The PDK used here is IHP SG13G2 with a modified .lib file: the timing, capacitance and power values were changed, while the .lef, .gds and wire RC files are unchanged. All results below are for the modified .lib, and differ from what the original PDK gives.

$ cat src/rtl/load_data_unit_if.sv
// ============================================================================
// Module      : load_data_unit_if
// Description : Load request, data-memory read port and writeback signals
//               of the load data unit.
// Revision    : 1.0 - initial release
// ============================================================================
`default_nettype none

interface load_data_unit_if;
    logic        ld_start;
    logic [2:0]  ld_funct3;
    logic [31:0] ld_addr;
    logic [4:0]  ld_rd;
    logic        mem_req;
    logic [31:0] mem_addr;
    logic        mem_gnt;
    logic        mem_rvalid;
    logic [31:0] mem_rdata;
    logic        busy;
    logic        ld_done;
    logic [31:0] ld_data;
    logic [4:0]  ld_rd_out;
    logic [1:0]  ld_err;

    // Pipeline / memory side driving the unit
    modport master (
        output ld_start, ld_funct3, ld_addr, ld_rd, mem_gnt, mem_rvalid, mem_rdata,
        input  mem_req, mem_addr, busy, ld_done, ld_data, ld_rd_out, ld_err
    );

    // The load data unit itself
    modport slave (
        input  ld_start, ld_funct3, ld_addr, ld_rd, mem_gnt, mem_rvalid, mem_rdata,
        output mem_req, mem_addr, busy, ld_done, ld_data, ld_rd_out, ld_err
    );
endinterface

`default_nettype wire

$ cat src/rtl/load_data_unit.sv
// ============================================================================
// Module      : load_data_unit
// Description : Issues one word-aligned read per load, then extracts and
//               sign/zero-extends the addressed lane for writeback.
// Revision    : 1.0 - initial release
// ============================================================================
`default_nettype none

module load_data_unit #(
    parameter int TIMEOUT_CYCLES = 64
) (
    input  wire logic           clk,
    input  wire logic           rst,
    load_data_unit_if.slave     bus
);

    localparam logic [1:0] c_st_idle = 2'd0;
    localparam logic [1:0] c_st_req  = 2'd1;
    localparam logic [1:0] c_st_wait = 2'd2;
    localparam logic [1:0] c_st_done = 2'd3;

    localparam int                 c_cnt_w = $clog2(TIMEOUT_CYCLES) + 1;
    localparam logic [c_cnt_w-1:0] c_limit = c_cnt_w'(TIMEOUT_CYCLES - 1);

    localparam logic [1:0] c_err_ok    = 2'b00;
    localparam logic [1:0] c_err_align = 2'b01;
    localparam logic [1:0] c_err_f3    = 2'b10;
    localparam logic [1:0] c_err_tmo   = 2'b11;

    logic [1:0]         r_state;
    logic [2:0]         r_funct3;
    logic [1:0]         r_off;
    logic [4:0]         r_rd;
    logic [c_cnt_w-1:0] r_cnt;
    logic               r_req;
    logic [31:0]        r_mem_addr;
    logic               r_busy;
    logic               r_done;
    logic [31:0]        r_data;
    logic [4:0]         r_rd_out;
    logic [1:0]         r_err;

    logic               w_illegal;
    logic               w_misal;
    logic [31:0]        w_shift;
    logic [31:0]        w_ext;
    logic [c_cnt_w-1:0] w_cnt_next;

    assign w_illegal = (bus.ld_funct3 == 3'b011) || (bus.ld_funct3[2:1] == 2'b11);
    assign w_misal   = ((bus.ld_funct3[1:0] == 2'b01) && bus.ld_addr[0]) ||
                       ((bus.ld_funct3[1:0] == 2'b10) && (bus.ld_addr[1:0] != 2'b00));

    // Saturating so a very long wait can never wrap back below the limit
    assign w_cnt_next = (r_cnt == {c_cnt_w{1'b1}}) ? r_cnt : r_cnt + c_cnt_w'(1);

    // Alignment was already enforced, so a byte shift by the offset covers every width
    always_comb begin
        w_shift = bus.mem_rdata >> {r_off, 3'b000};
        case (r_funct3)
            3'b000:  w_ext = {{24{w_shift[7]}}, w_shift[7:0]};
            3'b100:  w_ext = {24'h0, w_shift[7:0]};
            3'b001:  w_ext = {{16{w_shift[15]}}, w_shift[15:0]};
            3'b101:  w_ext = {16'h0, w_shift[15:0]};
            default: w_ext = w_shift;
        endcase
    end

    always_ff @(posedge clk) begin
        if (rst) begin
            r_state    <= c_st_idle;
            r_funct3   <= 3'b000;
            r_off      <= 2'b00;
            r_rd       <= 5'd0;
            r_cnt      <= '0;
            r_req      <= 1'b0;
            r_mem_addr <= 32'h0;
            r_busy     <= 1'b0;
            r_done     <= 1'b0;
            r_data     <= 32'h0;
            r_rd_out   <= 5'd0;
            r_err      <= c_err_ok;
        end else begin
            r_done <= 1'b0;
            case (r_state)
                c_st_idle: begin
                    if (bus.ld_start) begin
                        r_funct3 <= bus.ld_funct3;
                        r_off    <= bus.ld_addr[1:0];
                        r_rd     <= bus.ld_rd;
                        r_busy   <= 1'b1;
                        if (w_illegal || w_misal) begin
                            r_state  <= c_st_done;
                            r_done   <= 1'b1;
                            r_err    <= w_illegal ? c_err_f3 : c_err_align;
                            r_data   <= 32'h0;
                            r_rd_out <= bus.ld_rd;
                        end else begin
                            r_state    <= c_st_req;
                            r_req      <= 1'b1;
                            r_mem_addr <= {bus.ld_addr[31:2], 2'b00};
                        end
                    end
                end
                c_st_req: begin
                    if (bus.mem_gnt) begin
                        r_state <= c_st_wait;
                        r_req   <= 1'b0;
                        r_cnt   <= '0;
                    end
                end
                c_st_wait: begin
                    if (bus.mem_rvalid) begin
                        r_state  <= c_st_done;
                        r_done   <= 1'b1;
                        r_data   <= w_ext;
                        r_err    <= c_err_ok;
                        r_rd_out <= r_rd;
                    end else begin
                        r_cnt <= w_cnt_next;
                        if (w_cnt_next >= c_limit) begin
                            r_state  <= c_st_done;
                            r_done   <= 1'b1;
                            r_data   <= 32'h0;
                            r_err    <= c_err_tmo;
                            r_rd_out <= r_rd;
                        end
                    end
                end
                c_st_done: begin
                    r_state <= c_st_idle;
                    r_busy  <= 1'b0;
                end
                default: begin
                    r_state <= c_st_idle;
                    r_busy  <= 1'b0;
                    r_req   <= 1'b0;
                end
            endcase
        end
    end

    assign bus.mem_req   = r_req;
    assign bus.mem_addr  = r_mem_addr;
    assign bus.busy      = r_busy;
    assign bus.ld_done   = r_done;
    assign bus.ld_data   = r_data;
    assign bus.ld_rd_out = r_rd_out;
    assign bus.ld_err    = r_err;

endmodule

`default_nettype wire

$ cat src/flat_wrapper.sv
// flat-port wrapper written by rule: the top's interface ports become plain ports
module load_data_unit_flat 
#(
    parameter int TIMEOUT_CYCLES = 64
)
  (clk, rst, bus_ld_start, bus_ld_funct3, bus_ld_addr, bus_ld_rd, bus_mem_gnt, bus_mem_rvalid, bus_mem_rdata, bus_mem_req, bus_mem_addr, bus_busy, bus_ld_done, bus_ld_data, bus_ld_rd_out, bus_ld_err);
  load_data_unit_if bus_i ();
  input  wire logic clk;
  input  wire logic rst;
  input wire logic [$bits(bus_i.ld_start)-1:0] bus_ld_start;
  input wire logic [$bits(bus_i.ld_funct3)-1:0] bus_ld_funct3;
  input wire logic [$bits(bus_i.ld_addr)-1:0] bus_ld_addr;
  input wire logic [$bits(bus_i.ld_rd)-1:0] bus_ld_rd;
  input wire logic [$bits(bus_i.mem_gnt)-1:0] bus_mem_gnt;
  input wire logic [$bits(bus_i.mem_rvalid)-1:0] bus_mem_rvalid;
  input wire logic [$bits(bus_i.mem_rdata)-1:0] bus_mem_rdata;
  output wire logic [$bits(bus_i.mem_req)-1:0] bus_mem_req;
  output wire logic [$bits(bus_i.mem_addr)-1:0] bus_mem_addr;
  output wire logic [$bits(bus_i.busy)-1:0] bus_busy;
  output wire logic [$bits(bus_i.ld_done)-1:0] bus_ld_done;
  output wire logic [$bits(bus_i.ld_data)-1:0] bus_ld_data;
  output wire logic [$bits(bus_i.ld_rd_out)-1:0] bus_ld_rd_out;
  output wire logic [$bits(bus_i.ld_err)-1:0] bus_ld_err;
  assign bus_i.ld_start = bus_ld_start;
  assign bus_i.ld_funct3 = bus_ld_funct3;
  assign bus_i.ld_addr = bus_ld_addr;
  assign bus_i.ld_rd = bus_ld_rd;
  assign bus_i.mem_gnt = bus_mem_gnt;
  assign bus_i.mem_rvalid = bus_mem_rvalid;
  assign bus_i.mem_rdata = bus_mem_rdata;
  assign bus_mem_req = bus_i.mem_req;
  assign bus_mem_addr = bus_i.mem_addr;
  assign bus_busy = bus_i.busy;
  assign bus_ld_done = bus_i.ld_done;
  assign bus_ld_data = bus_i.ld_data;
  assign bus_ld_rd_out = bus_i.ld_rd_out;
  assign bus_ld_err = bus_i.ld_err;
  load_data_unit #(.TIMEOUT_CYCLES(TIMEOUT_CYCLES)) u_core (.clk(clk), .rst(rst), .bus(bus_i));
endmodule
$ cat config.mk
export PLATFORM = ihp-sg13g2
export DESIGN_NAME = load_data_unit_flat
export DESIGN_NICKNAME = d
export VERILOG_FILES = /design/src/rtl/load_data_unit_if.sv /design/src/rtl/load_data_unit.sv /design/src/flat_wrapper.sv
export SDC_FILE = /design/constraint.sdc
export NUM_CORES = 1
export LEC_CHECK = 0
export BUFFER_PORTS_ARGS = -buffer_cell sg13g2_buf_4
export CORE_AREA = 18 18 137 227
export DETAILED_ROUTE_END_ITERATION = 16
export DIE_AREA = 0 0 155 245
export LIB_FILES = /design/modified/sg13g2_stdcell_typ_1p20V_25C.lib
export RECOVER_POWER = 100
export SYNTH_ARGS = -nofsm -noshare
export SYNTH_HDL_FRONTEND = slang
export SYNTH_SLANG_ARGS = --single-unit
$ cat constraint.sdc
create_clock -name clk -period 2.22 [get_ports clk]
set_input_delay 0.222 -clock clk [delete_from_list [all_inputs] [get_ports clk]]
set_output_delay 0.222 -clock clk [all_outputs]
set_load 0.01 [all_outputs]
$ cat ihp-sg13g2_excerpts/config.mk
# Excerpt of ihp-sg13g2/config.mk
# The design's config.mk overrides what is set with ?=.
export DONT_USE_CELLS += \
sg13g2_lgcp_1 \
sg13g2_sighold \
sg13g2_slgcp_1 \
sg13g2_dfrbp_2
export IO_PLACER_V ?= Metal2
export IO_PLACER_H ?= Metal3
export MIN_ROUTING_LAYER    ?= Metal2
export MAX_ROUTING_LAYER    ?= Metal5
$ cat ihp-sg13g2_excerpts/tech.lef
# Excerpt of ihp-sg13g2/lef/sg13g2_tech.lef
LAYER Metal2
  TYPE ROUTING ;
  DIRECTION VERTICAL ;
  PITCH 0.48 ;
  WIDTH 0.20 ;
END Metal2
LAYER Metal3
  TYPE ROUTING ;
  DIRECTION HORIZONTAL ;
  PITCH 0.42 ;
  WIDTH 0.20 ;
END Metal3
LAYER Metal4
  TYPE ROUTING ;
  DIRECTION VERTICAL ;
  PITCH 0.48 ;
  WIDTH 0.20 ;
END Metal4
LAYER Metal5
  TYPE ROUTING ;
  DIRECTION HORIZONTAL ;
  PITCH 0.42 ;
  WIDTH 0.20 ;
END Metal5
# Excerpt of ihp-sg13g2/lef/sg13g2_stdcell.lef
SITE CoreSite
  CLASS CORE ;
  SIZE 0.48 BY 3.78 ;
END CoreSite
$ cat ihp-sg13g2_excerpts/setRC.tcl
# Excerpt of ihp-sg13g2/setRC.tcl
# Resistance in kohm and capacitance in pF, per um of wire. Final timing uses extracted values instead.
set_layer_rc -layer Metal2 -resistance 2.53519E-03 -capacitance 1.69121E-04
set_layer_rc -layer Metal3 -resistance 1.54329E-03 -capacitance 1.82832E-04
set_layer_rc -layer Metal4 -resistance 6.31424E-04 -capacitance 1.66454E-04
set_layer_rc -layer Metal5 -resistance 6.84051E-04 -capacitance 8.57431E-05
set_wire_rc -signal -resistance 2.07259E-03 -capacitance 1.73072E-04
set_wire_rc -clock -resistance 2.48603E-03 -capacitance 1.44812E-04
$ cat ihp-sg13g2_excerpts/modified/cells.lib
/* modified .lib: these are not the original PDK's values */
/* An excerpt, not the whole library; the values are the modified ones that the flow read. It holds,
   for a selection of cell families, the type with the most instances after synthesis of run 1. It
   also covers part of the worst setup path after layout of run 1. Delay tables are given for some
   arcs of that path, cut to the rows and columns near its slews and loads. Of an arc's conditions,
   only those that set its delay on the path are kept. The other tables are samples, cut to their
   first index points. Other cells, attributes and tables are omitted. */
/* /design/modified/sg13g2_stdcell_typ_1p20V_25C.lib (modified) */
library (sg13g2_stdcell_typ_1p20V_25C) {
  delay_model : table_lookup;
  capacitive_load_unit (1,pf);
  leakage_power_unit : "1pW";
  time_unit : "1ns";
  voltage_unit : "1V";
  nom_voltage : 1.2;
  power_lut_template (POWER_7x7ds1) {
    variable_1 : input_transition_time;
    variable_2 : total_output_net_capacitance;
  }
  lu_table_template (TIMING_DELAY_7x7ds1) {
    variable_1 : input_net_transition;
    variable_2 : total_output_net_capacitance;
  }
  power_lut_template (passive_POWER_7x1ds1) {
    variable_1 : input_transition_time;
  }
  cell (sg13g2_a21oi_1) {
    area : 9.072;
    cell_leakage_power : 78.9891;
    pin (Y) {
      direction : "output";
      function : "!((A1*A2)+B1)";
      max_capacitance : 0.3;
      internal_power () {
        related_pin : "B1";
        rise_power (POWER_7x7ds1) {
          index_1 ("0.0186, 0.0966");
          index_2 ("0.001, 0.0234, 0.039");
          values ( \
            "0.00266778, 0.00320006, 0.00315096", \
            "0.00259707, 0.00290401, 0.00296115" \
          );
        }
      }
    }
    pin (A1) {
      direction : "input";
      capacitance : 0.00370712;
    }
    pin (A2) {
      direction : "input";
      capacitance : 0.00375087;
    }
    pin (B1) {
      direction : "input";
      capacitance : 0.0035403;
    }
  }
  cell (sg13g2_a221oi_1) {
    area : 14.5152;
    pin (Y) {
      direction : "output";
      function : "!((A1*A2)+(B1*B2)+C1)";
      max_capacitance : 0.3;
      timing () {
        related_pin : "C1";
        timing_sense : negative_unate;
        timing_type : combinational;
        when : "(!A1 * !A2 * B1 * !B2)";
        cell_rise (TIMING_DELAY_7x7ds1) {
          index_1 ("0.0186, 0.0966");
          index_2 ("0.001, 0.0234, 0.039");
          values ( \
            "0.0462349, 0.173193, 0.25969", \
            "0.0678174, 0.197737, 0.284612" \
          );
        }
      }
    }
    pin (A1) {
      direction : "input";
      capacitance : 0.00364886;
    }
    pin (A2) {
      direction : "input";
      capacitance : 0.00369304;
    }
    pin (B1) {
      direction : "input";
      capacitance : 0.00359717;
    }
    pin (B2) {
      direction : "input";
      capacitance : 0.00371533;
    }
    pin (C1) {
      direction : "input";
      capacitance : 0.00351276;
    }
  }
  cell (sg13g2_and2_1) {
    area : 9.072;
    cell_leakage_power : 83.9421;
    pin (X) {
      direction : "output";
      function : "(A*B)";
      max_capacitance : 0.3;
      timing () {
        related_pin : "A";
        timing_sense : positive_unate;
        timing_type : combinational;
        cell_rise (TIMING_DELAY_7x7ds1) {
          index_1 ("0.0186, 0.0966");
          index_2 ("0.001, 0.0234, 0.039");
          values ( \
            "0.0391155, 0.0796984, 0.105483", \
            "0.0581074, 0.0992645, 0.125004" \
          );
        }
      }
    }
    pin (A) {
      direction : "input";
      capacitance : 0.00254256;
    }
    pin (B) {
      direction : "input";
      capacitance : 0.00253612;
    }
  }
  cell (sg13g2_buf_1) {
    area : 7.2576;
    cell_leakage_power : 63.9839;
    pin (X) {
      direction : "output";
      function : "A";
      max_capacitance : 0.3;
      timing () {
        related_pin : "A";
        timing_sense : positive_unate;
        timing_type : combinational;
        cell_rise (TIMING_DELAY_7x7ds1) {
          index_1 ("0.0186, 0.0966, 0.174");
          index_2 ("0.0234, 0.039, 0.0648, 0.108");
          values ( \
            "0.061117, 0.0842122, 0.122334, 0.186014", \
            "0.0790908, 0.102224, 0.140286, 0.204063", \
            "0.0905129, 0.113602, 0.151728, 0.21542" \
          );
        }
      }
    }
    pin (A) {
      direction : "input";
      capacitance : 0.00328192;
    }
  }
  cell (sg13g2_dfrbpq_1) {
    area : 48.9888;
    cell_leakage_power : 301.204;
    pin (Q) {
      direction : "output";
      function : "IQ";
      max_capacitance : 0.3;
      timing () {
        related_pin : "CLK";
        timing_sense : non_unate;
        timing_type : rising_edge;
        cell_rise (TIMING_DELAY_7x7ds1) {
          index_1 ("0.0186, 0.0966, 0.174");
          index_2 ("0.0234, 0.039, 0.0648");
          values ( \
            "0.155089, 0.18541, 0.235719", \
            "0.181791, 0.212194, 0.262252", \
            "0.199675, 0.23007, 0.28012" \
          );
        }
      }
    }
    pin (CLK) {
      direction : "input";
      capacitance : 0.00340671;
      internal_power () {
        rise_power (passive_POWER_7x1ds1) {
          index_1 ("0.0186, 0.0966");
          values ( \
            "0.0121515, 0.0117266" \
          );
        }
      }
    }
    pin (D) {
      direction : "input";
      capacitance : 0.00174613;
    }
    pin (RESET_B) {
      direction : "input";
      capacitance : 0.00625659;
    }
    ff (IQ,IQN) {
      clear : "RESET_B'";
      clocked_on : "CLK";
      next_state : "D";
    }
  }
  cell (sg13g2_inv_1) {
    area : 5.4432;
    cell_leakage_power : 28.3514;
    pin (Y) {
      direction : "output";
      function : "!(A)";
      max_capacitance : 0.3;
      timing () {
        related_pin : "A";
        timing_sense : negative_unate;
        timing_type : combinational;
        cell_rise (TIMING_DELAY_7x7ds1) {
          index_1 ("0.0186, 0.0966, 0.174");
          index_2 ("0.001, 0.0234");
          values ( \
            "0.0189195, 0.0781051", \
            "0.0366467, 0.117189", \
            "0.0455026, 0.148148" \
          );
        }
      }
    }
    pin (A) {
      direction : "input";
      capacitance : 0.00301082;
    }
  }
  cell (sg13g2_mux2_1) {
    area : 18.144;
    cell_leakage_power : 135.486;
    pin (X) {
      direction : "output";
      function : "(!S*A0)+(S*A1)";
      max_capacitance : 0.3;
      timing () {
        related_pin : "A0";
        timing_sense : positive_unate;
        timing_type : combinational;
        cell_rise (TIMING_DELAY_7x7ds1) {
          index_1 ("0.0186, 0.0966, 0.174");
          index_2 ("0.001, 0.0234");
          values ( \
            "0.0513233, 0.0972002", \
            "0.0743939, 0.120487", \
            "0.0900933, 0.136767" \
          );
        }
      }
    }
    pin (A0) {
      direction : "input";
      capacitance : 0.00311422;
    }
    pin (A1) {
      direction : "input";
      capacitance : 0.00323076;
    }
    pin (S) {
      direction : "input";
      capacitance : 0.00565635;
    }
  }
  cell (sg13g2_nand2_1) {
    area : 7.2576;
    cell_leakage_power : 33.3107;
    pin (Y) {
      direction : "output";
      function : "!(A*B)";
      max_capacitance : 0.3;
      internal_power () {
        related_pin : "B";
        rise_power (POWER_7x7ds1) {
          index_1 ("0.0186, 0.0966, 0.174");
          index_2 ("0.001, 0.0234, 0.039");
          values ( \
            "0.0020716, 0.00222829, 0.00220208", \
            "0.00190959, 0.00208372, 0.00208924", \
            "0.00203314, 0.00201823, 0.00205764" \
          );
        }
      }
    }
    pin (A) {
      direction : "input";
      capacitance : 0.00369399;
    }
    pin (B) {
      direction : "input";
      capacitance : 0.00381199;
    }
  }
  cell (sg13g2_nand2b_1) {
    area : 9.072;
    pin (Y) {
      direction : "output";
      function : "!(!A_N*B)";
      max_capacitance : 0.3;
      timing () {
        related_pin : "B";
        timing_sense : negative_unate;
        timing_type : combinational;
        cell_fall (TIMING_DELAY_7x7ds1) {
          index_1 ("0.0966, 0.174, 0.3294");
          index_2 ("0.001, 0.0234");
          values ( \
            "0.033643, 0.0923813", \
            "0.0414842, 0.109357", \
            "0.0517041, 0.137374" \
          );
        }
      }
    }
    pin (A_N) {
      direction : "input";
      capacitance : 0.00286999;
    }
    pin (B) {
      direction : "input";
      capacitance : 0.00387247;
    }
  }
  cell (sg13g2_nor2_1) {
    area : 7.2576;
    cell_leakage_power : 31.5109;
    pin (Y) {
      direction : "output";
      function : "!(A+B)";
      max_capacitance : 0.3;
    }
    pin (A) {
      direction : "input";
      capacitance : 0.00380085;
    }
    pin (B) {
      direction : "input";
      capacitance : 0.00364882;
    }
  }
  cell (sg13g2_nor4_1) {
    area : 10.8864;
    pin (Y) {
      direction : "output";
      function : "!(A+B+C+D)";
      max_capacitance : 0.3;
      timing () {
        related_pin : "C";
        timing_sense : negative_unate;
        timing_type : combinational;
        cell_fall (TIMING_DELAY_7x7ds1) {
          index_1 ("0.0966, 0.174");
          index_2 ("0.001, 0.0234, 0.039");
          values ( \
            "0.0349189, 0.0754238, 0.0973329", \
            "0.0449923, 0.0967789, 0.122122" \
          );
        }
      }
    }
    pin (A) {
      direction : "input";
      capacitance : 0.00373344;
    }
    pin (B) {
      direction : "input";
      capacitance : 0.00375375;
    }
    pin (C) {
      direction : "input";
      capacitance : 0.00371541;
    }
    pin (D) {
      direction : "input";
      capacitance : 0.00354074;
    }
  }
  cell (sg13g2_o21ai_1) {
    area : 9.072;
    cell_leakage_power : 100.046;
    pin (Y) {
      direction : "output";
      function : "!((A1+A2)*B1)";
      max_capacitance : 0.3;
      timing () {
        related_pin : "A2";
        timing_sense : negative_unate;
        timing_type : combinational;
        cell_rise (TIMING_DELAY_7x7ds1) {
          index_1 ("0.0186, 0.0966");
          index_2 ("0.001, 0.0234");
          values ( \
            "0.0350903, 0.129818", \
            "0.0527384, 0.151195" \
          );
        }
      }
    }
    pin (A1) {
      direction : "input";
      capacitance : 0.00360756;
    }
    pin (A2) {
      direction : "input";
      capacitance : 0.00357444;
    }
    pin (B1) {
      direction : "input";
      capacitance : 0.0034343;
    }
  }
  cell (sg13g2_or2_1) {
    area : 9.072;
    cell_leakage_power : 51.7028;
    pin (X) {
      direction : "output";
      function : "(A+B)";
      max_capacitance : 0.3;
      timing () {
        related_pin : "A";
        timing_sense : positive_unate;
        timing_type : combinational;
        cell_rise (TIMING_DELAY_7x7ds1) {
          index_1 ("0.0186, 0.0966, 0.174");
          index_2 ("0.001, 0.0234, 0.039");
          values ( \
            "0.045657, 0.0990962, 0.134277", \
            "0.0757596, 0.129623, 0.164846", \
            "0.0951726, 0.14974, 0.18493" \
          );
        }
      }
    }
    pin (A) {
      direction : "input";
      capacitance : 0.00362906;
    }
    pin (B) {
      direction : "input";
      capacitance : 0.00337677;
    }
  }
  cell (sg13g2_tiehi) {
    area : 7.2576;
    cell_leakage_power : 25.5491;
    pin (L_HI) {
      direction : "output";
      function : "1";
    }
  }
}
# results with the modified .lib
# --- After elaboration in Yosys (flattened, before gate mapping) ---
# Cells that the tools add are included.
classes:
  addsub: 1
  n_lt_le_gt_ge: 1
  eq_ne: 17
  n_shift: 1
  mux: 37
  n_bitwise: 1
  n_reduce_logical: 19
ops:
  columns: ["op", "n"]
  rows:
  - ["2-to-1 mux 32 bit", 4]
  - ["case mux 32 bit (4 select lines)", 1]
  - ["case mux 32 bit (2 select lines)", 1]
  - [">> shifter 32 x 5 -> 32 bit", 1]
  - ["2-to-1 mux 7 bit", 3]
  - ["2-to-1 mux 5 bit", 4]
  - ["2-to-1 mux 2 bit", 9]
  - ["case mux 7 bit (2 select lines)", 1]
  - ["case mux 5 bit (2 select lines)", 1]
  - ["nonzero test 2 bit", 5]
  - ["AND reduction 3 bit", 3]
  - ["== test 2 bit (second input constant)", 4]
  - ["2-to-1 mux 1 bit", 8]
  - ["!= test 2 bit (second input constant)", 4]
  - ["case mux 2 bit (4 select lines)", 1]
  - ["AND reduction 4 bit", 2]
  - ["adder 7 x 1 -> 7 bit (second input constant)", 1]
  - ["== test 7 bit (second input constant)", 1]
  - ["greater-or-equal comparator 7 x 6 -> 1 bit (second input constant)", 1]
  - ["== test 3 bit (second input constant)", 2]
  - ["case mux 1 bit (2 select lines)", 3]
  - ["== test 2 x 1 -> 1 bit (second input constant)", 2]
  - ["case mux 2 bit (2 select lines)", 1]
  - ["AND reduction 2 bit", 2]
  - ["other kinds (9)", 12]
word_totals:
  register_bits: 91
  word_cells: 89

# --- Depth between registers and ports, before layout ---
# Gate-level depths: netlist of run 1.
depth:
  ltp_word: 7
  depth_mapped: 9
  ltp_nobuf: 5

# --- Least setup slack after synthesis of run 1 ---
# OpenSTA, ideal clock, no wires.
synth_path:
  path_kind: "input-to-reg"
  start: "input port bus_ld_funct3[2]"
  end: "register u_core.r_data[10], in the netlist u_core.bus.ld_data[10]"
  setup_time_ns: 0.081
  t_arrival_ns: 0.709
  slack_ns: 1.431
  path_stages: 6
  n_path_buf: 1
  path_cell_list: "nor4_1 > nor2_1 > a221oi_1 > buf_2 > nor2b_2 > a21o_1"
synth_via:
  elab_chain_cells: 5
  elab_cells_between_ends: 6
  classes_between: "3 x eq/ne; 3 x reduce/logical"
synth_rtl:
  columns: ["item", "line_no", "text"]
  rows:
  - ["from (decl)", "flat_wrapper.sv:11", "input wire logic [$bits(bus_i.ld_funct3)-1:0] bus_ld_funct3;"]
  - ["== test 3 x 2 -> 1 bit / == test 2 bit (equally long branches)", "load_data_unit.sv:49", "assign w_illegal = (bus.ld_funct3 == 3'b011) || (bus.ld_funct3[2:1] == 2'b11);"]
  - ["logical OR 1 bit *", "load_data_unit.sv:49", null]
  - ["logical OR 1 bit *", "load_data_unit.sv:91", "if (w_illegal || w_misal) begin"]
  - ["!= test 2 x 1 -> 1 bit (no source line) *", null, null]
  - ["AND reduction 4 bit (no source line) *", null, null]
  - ["to (signal assigned)", "load_data_unit.sv:115", "r_data <= w_ext;"]
  - ["to (decl)", "load_data_unit.sv:39", "logic [31:0] r_data;"]
# Mark *: on every way between the ends. The rest lies on a longest branch, timed or not.
# A chain may end at the register's enable or synchronous reset.

# --- Worst setup path after layout of run 1 ---
layout_path:
  start: "register u_core.r_state[0]"
  end: "register u_core.r_data[21], in the netlist u_core.bus.ld_data[21]"
layout_via:
  elab_chain_cells: 3
  elab_cells_between_ends: 8
  classes_between: "4 x eq/ne; 1 x mux; 3 x reduce/logical"
layout_rtl:
  columns: ["item", "line_no", "text"]
  rows:
  - ["from (decl)", "load_data_unit.sv:30", "logic [1:0] r_state;"]
  - ["from (signal assigned)", "load_data_unit.sv:70", "r_state <= c_st_idle;"]
  - ["from (signal assigned)", "load_data_unit.sv:92", "r_state <= c_st_done;"]
  - ["from (signal assigned)", "load_data_unit.sv:98", "r_state <= c_st_req;"]
  - ["== test 2 bit / zero test 2 bit (equally long branches)", "load_data_unit.sv:84", "case (r_state)"]
  - ["!= test 3 x 2 -> 1 bit (no source line) (tied with other cells)", null, null]
  - ["AND reduction 4 bit (no source line)", null, null]
# Parallel ways exist; a longest one is shown, timed or not.

# --- The excerpt's cells in the synthesized netlist of run 1 ---
synth_cell_usage:
  columns: ["cell_type", "n", "total_area_um2"]
  rows:
  - ["nand2_1", 99, 718.5]
  - ["dfrbpq_1", 91, 4458.0]
  - ["a21oi_1", 63, 571.5]
  - ["o21ai_1", 37, 335.7]
  - ["inv_1", 30, 163.3]
  - ["nor2_1", 24, 174.2]
  - ["mux2_1", 23, 417.3]
  - ["buf_1", 23, 166.9]
  - ["nand2b_1", 14, 127.0]
  - ["or2_1", 9, 81.6]
  - ["a221oi_1", 8, 116.1]
  - ["and2_1", 4, 36.3]
  - ["nor4_1", 3, 32.7]
  - ["tiehi", 1, 7.3]
  - ["other types (17)", 81, 983.3]
  - ["total", 510, 8389.7]

# --- Worst setup path after layout of run 1, arc by arc ---
# With extracted wires. A load is pins plus wire; the timer also models wire resistance, so a delay can differ from the table's value at that load.
layout_path_start:
  path_kind: "reg-to-reg"
  launch_clk_at_ns: 0.1759
layout_path_arcs:
  columns: ["cell_type", "pins", "edges", "wire_delay_in_ns", "input_slew_ns", "fanout", "load_cap_pF", "cell_delay_ns"]
  rows:
  - ["dfrbpq_1", "CLK to Q", "rise to rise", 0.0000, 0.0143, 8, 0.0371, 0.1800]
  - ["nand2b_1", "A_N to Y", "rise to rise", 0.0003, 0.1089, 3, 0.0126, 0.0676]
  - ["buf_1", "A to X", "rise to rise", 0.0001, 0.0409, 8, 0.0590, 0.1182]
  - ["nor4_1", "C to Y", "rise to fall", 0.0006, 0.1297, 1, 0.0061, 0.0495]
  - ["a221oi_1", "C1 to Y", "fall to rise", 0.0001, 0.0311, 3, 0.0157, 0.1332]
  - ["nand2b_1", "B to Y", "rise to fall", 0.0002, 0.1926, 4, 0.0190, 0.0988]
  - ["buf_1", "A to X", "fall to fall", 0.0004, 0.0781, 7, 0.0423, 0.0927]
  - ["buf_1", "A to X", "fall to fall", 0.0017, 0.0723, 8, 0.0403, 0.0893]
  - ["o21ai_1", "A2 to Y", "fall to rise", 0.0006, 0.0689, 1, 0.0056, 0.0664]
layout_capture:
  t_arrival_ns: 1.0756
  required_time_ns: 2.3043
  slack_ns: 1.2286

# results with the modified .lib
==> impl_metrics.csv, run 1 <==
group,metric,value,unit
floorplan,initial_utilization,34.0,%
clock_network,clk_latency,0.18,ns
clock_network,clockBufferDepth,2,
global_route,antenna_found_initial,0,
timing,max_freq,1010,MHz
worst_setup_path,cp_max_fo,8,
layout,layout-drive-gt1-share,13.8,%
floorplan,die_w,155,um
pwr,power.combinational.fraction,9.5,%
clock_network,clockRootBuffer,"buf_8",
placement,gp_congestion,0.569,
pwr,p_seq_share,54.7,%
detailed_routing,drc,0,
run,maxCapViolCount,0,
timing,grt_setup_unrepaired,"no",
timing,worst_slack,1.23,ns
min_path,holdPathStages,2,
clock_network,cts_buffers,17,
worst_setup_path,worst_path_most_repeated_cell,"buf_1",
worst_setup_path,critPathSlowestCell,"dfrbpq_1",
global_route,grt_first_pass_wirelength,31100,um
clock_network,htree_num_levels,4,
floorplan,rows,55,
pwr,clock_power_share,35.7,%
timing,max_slew_margin,85.0,%
global_route,busiest_layer,"Metal2",
global_route,grt_usage,7.32,%
global_route,grt_use_metal4,0.0234,%
pwr,p_leak,0.406,uW
floorplan,die_area,38000,um^2
synthesis,synthCells,510,
pwr,power_density,407,nW/um^2
worst_setup_path,rrSetupSlack,1.23,ns
global_route,grt_pass1_vias,4501,
min_path,hold_end,"u_core.bus.mem_addr[24]",
clock_network,postCtsSetupBuffers,0,
pwr,power.switching,912,uW
pwr,vdd_drop_max,4.65,mV
timing,finalSetupTns,0,ns
timing,clock_skew,0.00696,ns
worst_setup_path,path_class,"reg -> reg",
synthesis,yosysUniqueCellTypes,31,
detailed_routing,drt_iter0_drc,182,
timing,fin_crit,0.991,ns
clock_network,cts-resized-gates,0,
min_path,hold_path.class,"in -> reg",
worst_setup_path,required,2.30,ns
detailed_routing,vias_per_cell,5.48,
clock_network,path_clk_slew,0.01,ns
timing,drv_fanout,1,
timing,slew_violations,0,
layout,final_nets,847,
layout,antennaDiodeCount,0,
worst_setup_path,crit_chain,"nand2b_1 -> buf_1 -> nor4_1 -> a221oi_1 -> nand2b_1 -> buf_1 -> buf_1 -> o21ai_1",
detailed_routing,wl,20400,um
timing,min_period_over_period,44.7,%
run_status,status,"complete, but fails checks",
synthesis,yosysWarnings,1,
floorplan,core-area,24600,um^2
detailed_routing,firstDrtPassIters,4,
floorplan,io_pins,151,
global_route,grt_max_degree,17,
detailed_routing,drtAntennaViolNets,0,
layout,final_cell_mix,"nand2_1, dfrbpq_1, tiehi, buf_4, a21oi_1",
run_status,violations,"max-fanout violations",
detailed_routing,vias,4234,
worst_setup_path,rr_worst_depth,8,
floorplan,die_h,245,um
floorplan,nWellTaps,0,
pwr,intPower,3860,uW
worst_setup_path,arrival,1.08,ns
global_route,grt_util_metal2,18.0,%
clock_network,cts_tree,"built",
placement,place_ws,1.18,ns
clock_network,hold_buffers,0,
synthesis,yosysSeqAreaShare,53.1,%
layout,area_growth,39.8,%
min_path,min-delay-start,"rst",
synthesis,ys_seq_elements,91,
worst_setup_path,start_kind,"register",
synthesis,postSynthAreaPerCell,16.5,um^2
worst_setup_path,r2r_start,"u_core.r_state[0]",
synthesis,synthesis.area,8390,um^2
worst_setup_path,critPathMaxStageDelay,0.18,ns
global_route,grt.overflow.total,0,
layout,final_common_cell,"nand2_1",
placement,hpwl,17200,um
placement,io_buffers,148,
worst_setup_path,rr_endpoint,"u_core.bus.ld_data[21]",
timing,worst_pin_slew,0.375,ns
global_route,metal3_usage,11.9,%
pwr,swShare,19.1,%
timing,final-setup-viol-count,0,
timing,hold_viol,0,
clock_network,clock-sinks,91,
detailed_routing,wire_per_inst,26.4,um
worst_setup_path,cp-end-kind,"register",
how the worst max path moves through the flow:
stage                            startpoint                      to  slack (ns)  cells past startpoint
after detailed placement   bus_ld_funct3[2]  u_core.bus.ld_data[29]        1.18                      8
after CTS                 u_core.r_state[0]   u_core.bus.ld_data[4]        1.21                      8
final                     u_core.r_state[0]  u_core.bus.ld_data[21]        1.23                      8
after global placement     bus_ld_funct3[2]  u_core.bus.ld_data[24]        1.22                      8
after floorplan            bus_ld_funct3[2]  u_core.bus.ld_data[10]        1.43                      6
after global routing      u_core.r_state[1]  u_core.bus.ld_data[21]        1.12                      7
kinds of logic (layout without fill, tap and decap cells):
| kind of cell | Yosys count | count (layout) | synth area share, % |
|---|---|---|---|
| and+or+nand+nor | 198 | 198 | 19.2 |
| AOI/OAI and AO/OA | 128 | 128 | 15.3 |
| DFF | 91 | 91 | 53.1 |
| buffers and inverters | 66 | 238 | 6.23 |
| muxes | 25 | 25 | 5.88 |
| other | 2 | 93 | 0.173 |
metrics by stage:
| step | power [uW] | cell area, um^2 | instances | utilization [%] | hold WS, ns |
|---|---|---|---|---|---|
| 3_3_place_gp | 3090 | 11100 | 751 | 45.1 | 0.197 |
| 4_1_cts | 4840 | 11900 | 773 | 48.3 | 0.133 |
| 2_1_floorplan | 2880 | 9050 | 601 | - | 0.190 |
| 5_1_grt | 4920 | 11700 | 773 | 47.6 | 0.127 |
| 3_5_place_dp | 3100 | 11100 | 751 | 45.1 | 0.202 |
| 6_report | 4770 | 11700 | 773 | 47.6 | 0.149 |
per-layer routing:
metal   wire length (um)  up-vias
Metal5                 0        -
Metal4               510        0
Metal3              9520       87
Metal2             10400     1930
Metal1                 -     2217
registers in the layout, summed over array words and instances, names as in the netlist:
| signal | cells |
|---|---|
| u_core.bus.busy | 1 |
| u_core.bus.ld_err | 2 |
| u_core.r_cnt | 7 |
| u_core.bus.ld_rd_out | 5 |
| u_core.bus.ld_data | 32 |
| u_core.bus.mem_req | 1 |
| u_core.r_funct3 | 3 |
| u_core.r_state | 2 |
| u_core.bus.ld_done | 1 |
| u_core.bus.mem_addr | 30 |
| u_core.r_rd | 5 |
| u_core.r_off | 2 |
layout make-up:
type / instances / area [um^2]
clock buffers: 22 / 795
tie cells: 93 / 675
fillers: 1449 / 12900
flip-flops and latches: 91 / 4460
repair buffers: 186 / 2260
multi-input cells: 351 / 3380
inverters: 30 / 163
power by group through the flow:
stage          combinational, uW  clock (uW)  sequential [uW]
6_report                     455        1710             2610
3_3_place_gp                 465           0             2630
2_1_floorplan                252           0             2630
4_1_cts                      474        1740             2620
3_5_place_dp                 472           0             2630
5_1_grt                      499        1800             2620
cell usage after synthesis:
library cell / instances / area share, %
nor2_2: 2 / 0.26
nand2_1: 99 / 8.6
and3_1: 1 / 0.15
and2_1: 4 / 0.43
nor3_1: 8 / 0.87
nor2_1: 24 / 2.1
tiehi: 1 / 0.087
buf_1: 23 / 2.0
a21oi_1: 63 / 6.8
o21ai_1: 37 / 4.0
nor4_1: 3 / 0.39
buf_8: 4 / 1.1
inv_1: 30 / 1.9
a221oi_1: 8 / 1.4
buf_2: 6 / 0.65
a21oi_2: 8 / 1.4
tielo: 1 / 0.087
nor2b_2: 2 / 0.30
nand4_1: 1 / 0.13
mux2_1: 23 / 5.0
a21o_1: 9 / 1.4
buf_4: 3 / 0.52
nor2b_1: 11 / 1.2
nand3b_1: 2 / 0.30
or2_1: 9 / 0.97
nand2b_1: 14 / 1.5
dfrbpq_1: 91 / 53
a22oi_1: 3 / 0.39
nor4_2: 1 / 0.26
nand3_1: 17 / 1.8
mux4_1: 2 / 0.91
critical path: cells and delay by family (launching register included):
kind | cells | cell delay (ns)
AOI/OAI and AO/OA | 2 | 0.20
buffers and inverters | 3 | 0.30
DFF | 1 | 0.18
and+or+nand+nor | 3 | 0.22
No activity file was read; power rests on OpenSTA's default activity.
==> run 2, diff against run 1 <==
--- a/config.mk
+++ b/config.mk
@@ -5,10 +5,11 @@
 export SDC_FILE = /design/constraint.sdc
 export NUM_CORES = 1
 export LEC_CHECK = 0
+export ABC_AREA = 1
 export BUFFER_PORTS_ARGS = -buffer_cell sg13g2_buf_4
-export CORE_AREA = 18 18 137 227
+export CORE_AREA = 18 18 145 241
 export DETAILED_ROUTE_END_ITERATION = 16
-export DIE_AREA = 0 0 155 245
+export DIE_AREA = 0 0 163 259
 export LIB_FILES = /design/modified/sg13g2_stdcell_typ_1p20V_25C.lib
 export RECOVER_POWER = 100
 export SYNTH_ARGS = -nofsm -noshare
==> constraint.sdc (replaced) <==
create_clock -name clk -period 1 [get_ports clk]
set_input_delay 0.1 -clock clk [delete_from_list [all_inputs] [get_ports clk]]
set_output_delay 0.1 -clock clk [all_outputs]
set_load 0.01 [all_outputs]
# results with the modified .lib
==> impl_metrics.csv, run 2 <==
group,metric,value,unit
run_status,status,"complete, but fails checks",
run_status,violations,"max-fanout violations",
detailed_routing,firstDrtPassIters,4,
global_route,grt_first_pass_wirelength,33700,um
synthesis,synth.top_cells.by_area,"dfrbpq_1, nand2_1, o21ai_1",
detailed_routing,drtAntennaViolNets,0,
timing,finalSetupTns,0,ns
timing,worst_slack,0.0622,ns
synthesis,yosysWarnings,1,
layout,largest_reg_flops,32,
global_route,busiest_layer,"Metal2",
layout,antennaDiodeCount,0,
floorplan,rows,58,
placement,place_ws,0.0781,ns
clock_network,clockRootBuffer,"buf_8",
detailed_routing,drc,0,
layout,final_nets,1049,
floorplan,die_area,42200,um^2
floorplan,nWellTaps,0,
layout,final_common_cell,"inv_1",
synthesis,synthCells,685,
detailed_routing,wire_per_inst,22.7,um
global_route,grt_usage,7.16,%
detailed_routing,wl,22200,um
placement,gp_congestion,0.543,
layout,layout-drive-gt1-share,13.6,%
synthesis,synthFlopType,"dfrbpq_1",
timing,drv_fanout,1,
clock_network,clock-sinks,91,
floorplan,io_pins,151,
floorplan,die_h,259,um
timing,grt_setup_unrepaired,"no",
worst_setup_path,cp-end-kind,"register",
global_route,grt_use_metal4,0.0321,%
clock_network,htree_num_levels,4,
pwr,p_leak,0.447,uW
clock_network,clk_latency,0.18,ns
clock_network,clockBufferDepth,2,
pwr,power_density,1070,nW/um^2
global_route,antenna_found_initial,0,
detailed_routing,vias_per_cell,5.10,
synthesis,ys_seq_elements,91,
detailed_routing,drt_iter0_drc,268,
synthesis,synth.top_cell.area_share,46.5,%
min_path,hold_path.class,"in -> reg",
layout,final_cell_mix,"inv_1, nand2_1, tiehi, dfrbpq_1, buf_4",
synthesis,yosysSeqAreaShare,46.5,%
timing,final-setup-viol-count,0,
layout,fin_cells,975,
clock_network,path_clk_slew,0.01,ns
run,maxCapViolCount,0,
floorplan,initial_utilization,34.5,%
timing,max_slew_margin,92.5,%
timing,fin_crit,0.938,ns
synthesis,synthesis.area,9580,um^2
synthesis,yosysTopAreaCell,"dfrbpq_1",
synthesis,yosysMostFrequentCell,"nand2_1",
worst_setup_path,cp_max_fo,8,
placement,io_buffers,148,
placement,dp_cells,951,
global_route,metal3_usage,10.7,%
synthesis,postSynthAreaPerCell,14.0,um^2
clock_network,cts_tree,"built",
timing,max_freq,1070,MHz
timing,min_period_over_period,93.8,%
layout,area_growth,37.7,%
pwr,vdd_drop_max,27.0,mV
floorplan,core-area,27800,um^2
clock_network,cts_buffers,17,
global_route,grt_util_metal2,18.8,%
timing,slew_violations,0,
timing,hold_viol,0,
detailed_routing,vias,4970,
floorplan,die_w,163,um
worst_setup_path,start_kind,"register",
synthesis,yosysUniqueCellTypes,29,
worst_setup_path,required,1.10,ns
global_route,grt_max_degree,17,
placement,hpwl,18300,um
worst_setup_path,path_class,"reg -> reg",
layout,fillers,1763,
synthesis,netlist_top_cells_count,"nand2_1, inv_1, dfrbpq_1, o21ai_1, nor2b_1",
timing,clock_skew,0.0131,ns
pwr,p_total,14100,uW
global_route,grt.overflow.total,0,
global_route,grt_pass1_vias,5031,
worst_setup_path,arrival,1.04,ns
timing,worst_pin_slew,0.189,ns
## run 2: cell types whose count changed in the layout (fill, tap and decap cells not counted), sizes merged, moves of 8 or more
cell and delta:
a221oi -8, mux2 -16, dlygate4sd2 +11, o21ai +33
inv +74, a21oi -20, buf +25, or2 -9
nand3 +25, nor3 +27, nor2b +60
## run 2: final timing paths
check | depth (start not counted) | to | startpoint | slack (ns)
worst max register to register | 15 | u_core.bus.ld_data[8] | u_core.r_cnt[1] | 0.06
worst min register to register | 2 | u_core.bus.mem_addr[3] | u_core.bus.mem_addr[3] | 0.20
worst min-delay path | 3 | u_core.bus.mem_addr[14] | bus_ld_addr[14] | 0.05
worst max-delay path | 15 | u_core.bus.ld_data[8] | u_core.r_cnt[1] | 0.06
## run 2: timing repair
item / in CTS / in global routing
hold buffers: 0 / 1
endpoints found under the setup margin: 0 / 8
endpoints found under the hold margin: 0 / 1
setup buffers: 0 / 1
resized for setup: 0 / 1
## run 2: kinds of logic after synthesis
kind of cell           count (synthesis)  synth area share [%]
XOR/XNOR                               4                 0.606
flip-flops                            91                  46.5
other                                  2                 0.152
AO/OA/AOI/OAI                        134                  13.1
buffers and inverters                150                  11.4
AND/OR/NAND/NOR                      297                  26.8
multiplexers                           7                  1.33
## run 2: per-stage QoR
stage	instance area, um^2	hold WS [ns]	utilization [%]
5_1_grt	13200	0.00423	47.5
3_3_place_gp	12500	0.192	45.0
4_1_cts	13300	0.000421	47.9
6_report	13200	0.0466	47.5
3_5_place_dp	12500	0.190	45.0
2_1_floorplan	10200	0.136	-
## run 2: cell type report
cell class | instances | area, um^2 | area share, %
sequential | 91 | 4460 | 33.8
clock buffer | 22 | 795 | 6.03
multi-input combinational | 442 | 4000 | 30.4
inverter | 104 | 586 | 4.44
tie | 93 | 675 | 5.12
timing repair buffer | 223 | 2670 | 20.2
## run 2: power by group
| part | internal (uW) | switching, uW |
|---|---|---|
| registers | 6520 | 235 |
| clock network | 2400 | 1440 |
| logic | 1470 | 1980 |
| total | 10400 | 3660 |
## run 2: worst max-delay path: stages (launching register included)
cell and delay [ns]:
dfrbpq_1 0.15, nand2_2 0.05, nor3_2 0.06, buf_1 0.06
nand2_1 0.05, xnor2_1 0.05, nand2_1 0.03, nand2_2 0.03
nor2_2 0.04, nor2b_2 0.03, nor2b_2 0.05, buf_2 0.08
buf_1 0.10, nor3_1 0.03, nor2b_1 0.04, nor2b_1 0.02
## run 2: layer usage
metal / up-vias / routed length, um / part of all wire [%]
Metal1: 2732 / - / -
Metal2: 2132 / 11900 / 53
Metal3: 106 / 9460 / 43
Metal4: 0 / 845 / 3.8
Metal5: - / 0 / 0
==> run 3, diff against run 2 <==
--- a/config.mk
+++ b/config.mk
@@ -12,6 +12,7 @@
 export DIE_AREA = 0 0 163 259
 export LIB_FILES = /design/modified/sg13g2_stdcell_typ_1p20V_25C.lib
 export RECOVER_POWER = 100
+export REMOVE_ABC_BUFFERS = 1
 export SYNTH_ARGS = -nofsm -noshare
 export SYNTH_HDL_FRONTEND = slang
 export SYNTH_SLANG_ARGS = --single-unit
# results with the modified .lib
==> impl_metrics.csv, run 3 (synthesized netlist as in run 2, its figures left out) <==
group,metric,value,unit
run_status,status,"complete, but fails checks",
run_status,violations,"max-fanout violations",
layout,register_area,4460,um^2
worst_setup_path,critPathSlowestCell,"dfrbpq_1",
layout,fin_area,13100,um^2
detailed_routing,wl,22400,um
timing,final-setup-viol-count,0,
floorplan,core-area,27800,um^2
layout,final_cell_mix,"inv_1, nand2_1, dfrbpq_1, tiehi, buf_1",
detailed_routing,drt_iter0_drc,215,
global_route,grt_first_pass_wirelength,34200,um
layout,final_common_cell,"inv_1",
timing,clock_skew,0.0125,ns
detailed_routing,metal2Wirelength,12100,um
global_route,grt_max_degree,17,
placement,place_ws,0.0294,ns
worst_setup_path,crit_chain,"nand2_2 -> nor3_2 -> nand2_1 -> xnor2_1 -> nand2_1 -> nand2_2 -> nor2_2 -> nor2b_2 -> nor2b_2 -> buf_2 -> buf_2 -> nor3_1 -> nor2b_1 -> nor2b_1",
pwr,p_total,14100,uW
detailed_routing,wire_per_inst,22.9,um
global_route,antenna_found_initial,0,
worst_setup_path,start_kind,"register",
global_route,grt.overflow.total,0,
detailed_routing,routed-wl-metal4,514,um
placement,placedInstanceArea,12500,um^2
pwr,p_leak,0.450,uW
timing,max_slew_margin,90.3,%
timing,worst_pin_slew,0.242,ns
detailed_routing,drc,0,
floorplan,io_pins,151,
clock_network,clockRootBuffer,"buf_8",
layout,fin_util,47.2,%
clock_network,cts_tree,"built",
clock_network,cts-resized-gates,0,
worst_setup_path,critPathMaxStageDelay,0.17,ns
timing,hold_viol,0,
timing,max_freq,1060,MHz
detailed_routing,vias,4976,
floorplan,rows,58,
layout,area_growth,36.8,%
placement,hpwl,18600,um
worst_setup_path,arrival,1.03,ns
layout,layout-drive-gt1-share,14.4,%
detailed_routing,dr_wl_metal3,9780,um
clock_network,path_clk_slew,0.01,ns
detailed_routing,drtAntennaViolNets,0,
clock_network,cts_buffers,17,
clock_network,clk_latency,0.18,ns
pwr,vdd_drop_max,19.6,mV
worst_setup_path,cpLargestDelayFamily,"simple AND/OR/NAND/NOR gates",
timing,slew_violations,0,
worst_setup_path,worst-path-buf-inv,2,
timing,grt_setup_unrepaired,"yes",
clock_network,clock-sinks,91,
timing,fin_crit,0.940,ns
layout,antennaDiodeCount,0,
clock_network,htree_num_levels,4,
min_path,holdPathStages,3,
layout,largest_reg_flops,32,
floorplan,nWellTaps,0,
placement,io_buffers,148,
worst_setup_path,required,1.09,ns
worst_setup_path,crit_cells,14,
worst_setup_path,path_class,"reg -> reg",
layout,fillers,1765,
min_path,hold_path.class,"in -> reg",
layout,final_nets,1052,
global_route,grt_usage,7.27,%
placement,dp_cells,954,
timing,min_period_over_period,94.0,%
floorplan,initial_utilization,34.5,%
detailed_routing,top_layer,"Metal4",
worst_setup_path,cp-end-kind,"register",
clock_network,clockBufferDepth,2,
floorplan,die_w,163,um
placement,gp_congestion,0.553,
floorplan,die_h,259,um
layout,fin_cells,978,
timing,drv_fanout,1,
worst_setup_path,cp_max_fo,8,
global_route,grt_pass1_vias,4975,
detailed_routing,firstDrtPassIters,4,
worst_setup_path,rr_worst_depth,14,
layout,multiInputGateArea,4010,um^2
timing,worst_slack,0.0600,ns
run,maxCapViolCount,0,
floorplan,die_area,42200,um^2
pwr,power_density,1080,nW/um^2
detailed_routing,vias_per_cell,5.09,
[run 3: cell types whose count changed in the layout (fill, tap and decap cells not counted), moves of 2 or more]
| cell | previous run | this run |
|---|---|---|
| dlygate4sd2_1 | 60 | 43 |
| buf_2 | 13 | 21 |
| buf_1 | 74 | 87 |
| buf_4 | 79 | 77 |
[run 3: path summary, 6_finish.rpt]
kind	start	to	slack [ns]
worst min register to register	u_core.bus.mem_addr[27]	u_core.bus.mem_addr[27]	0.20
worst min-delay path	bus_ld_addr[4]	u_core.bus.mem_addr[4]	0.05
worst max-delay path	u_core.r_cnt[0]	u_core.bus.ld_data[18]	0.06
worst max register to register	u_core.r_cnt[0]	u_core.bus.ld_data[18]	0.06
[run 3: per-layer routing]
layer	track usage (%)	vias up
Metal1	-	2740
Metal2	19.1	2152
Metal3	10.9	84
Metal4	0	0
Metal5	0	-
[run 3: worst reg2reg max path, stage by stage (launching register included)]
cell,delay [ns]
dfrbpq_1,0.17
nand2_2,0.05
nor3_2,0.09
nand2_1,0.07
xnor2_1,0.05
nand2_1,0.05
nand2_2,0.02
nor2_2,0.02
nor2b_2,0.05
nor2b_2,0.03
buf_2,0.07
buf_2,0.07
nor3_1,0.07
nor2b_1,0.03
nor2b_1,0.03
[run 3: layout make-up]
type / count / area share [%]
sequential: 91 / 34.0
multi-input combinational: 442 / 30.6
timing repair buffer: 226 / 19.7
clock buffer: 22 / 6.06
tie: 93 / 5.15
inverter: 104 / 4.51
[run 3: stage by stage]
step | hold slack, ns | TNS (ns)
6_report | 0.0468 | 0
5_1_grt | 0.0189 | -0.0131
4_1_cts | 0.0288 | 0
3_5_place_dp | 0.189 | 0
3_3_place_gp | 0.190 | 0
2_1_floorplan | 0.136 | -18.54
[run 3: timing repair]
action                                  CTS  global route
setup buffers                             0             1
hold endpoints to repair                  3             0
endpoints found under the setup margin    0            16
hold buffers                              1             0
[run 3: where the power goes]
group	total, uW	switching (uW)	internal (uW)
Combinational	3500	2050	1450
Sequential	6750	236	6520
Clock	3860	1460	2400
Total	14100	3750	10400
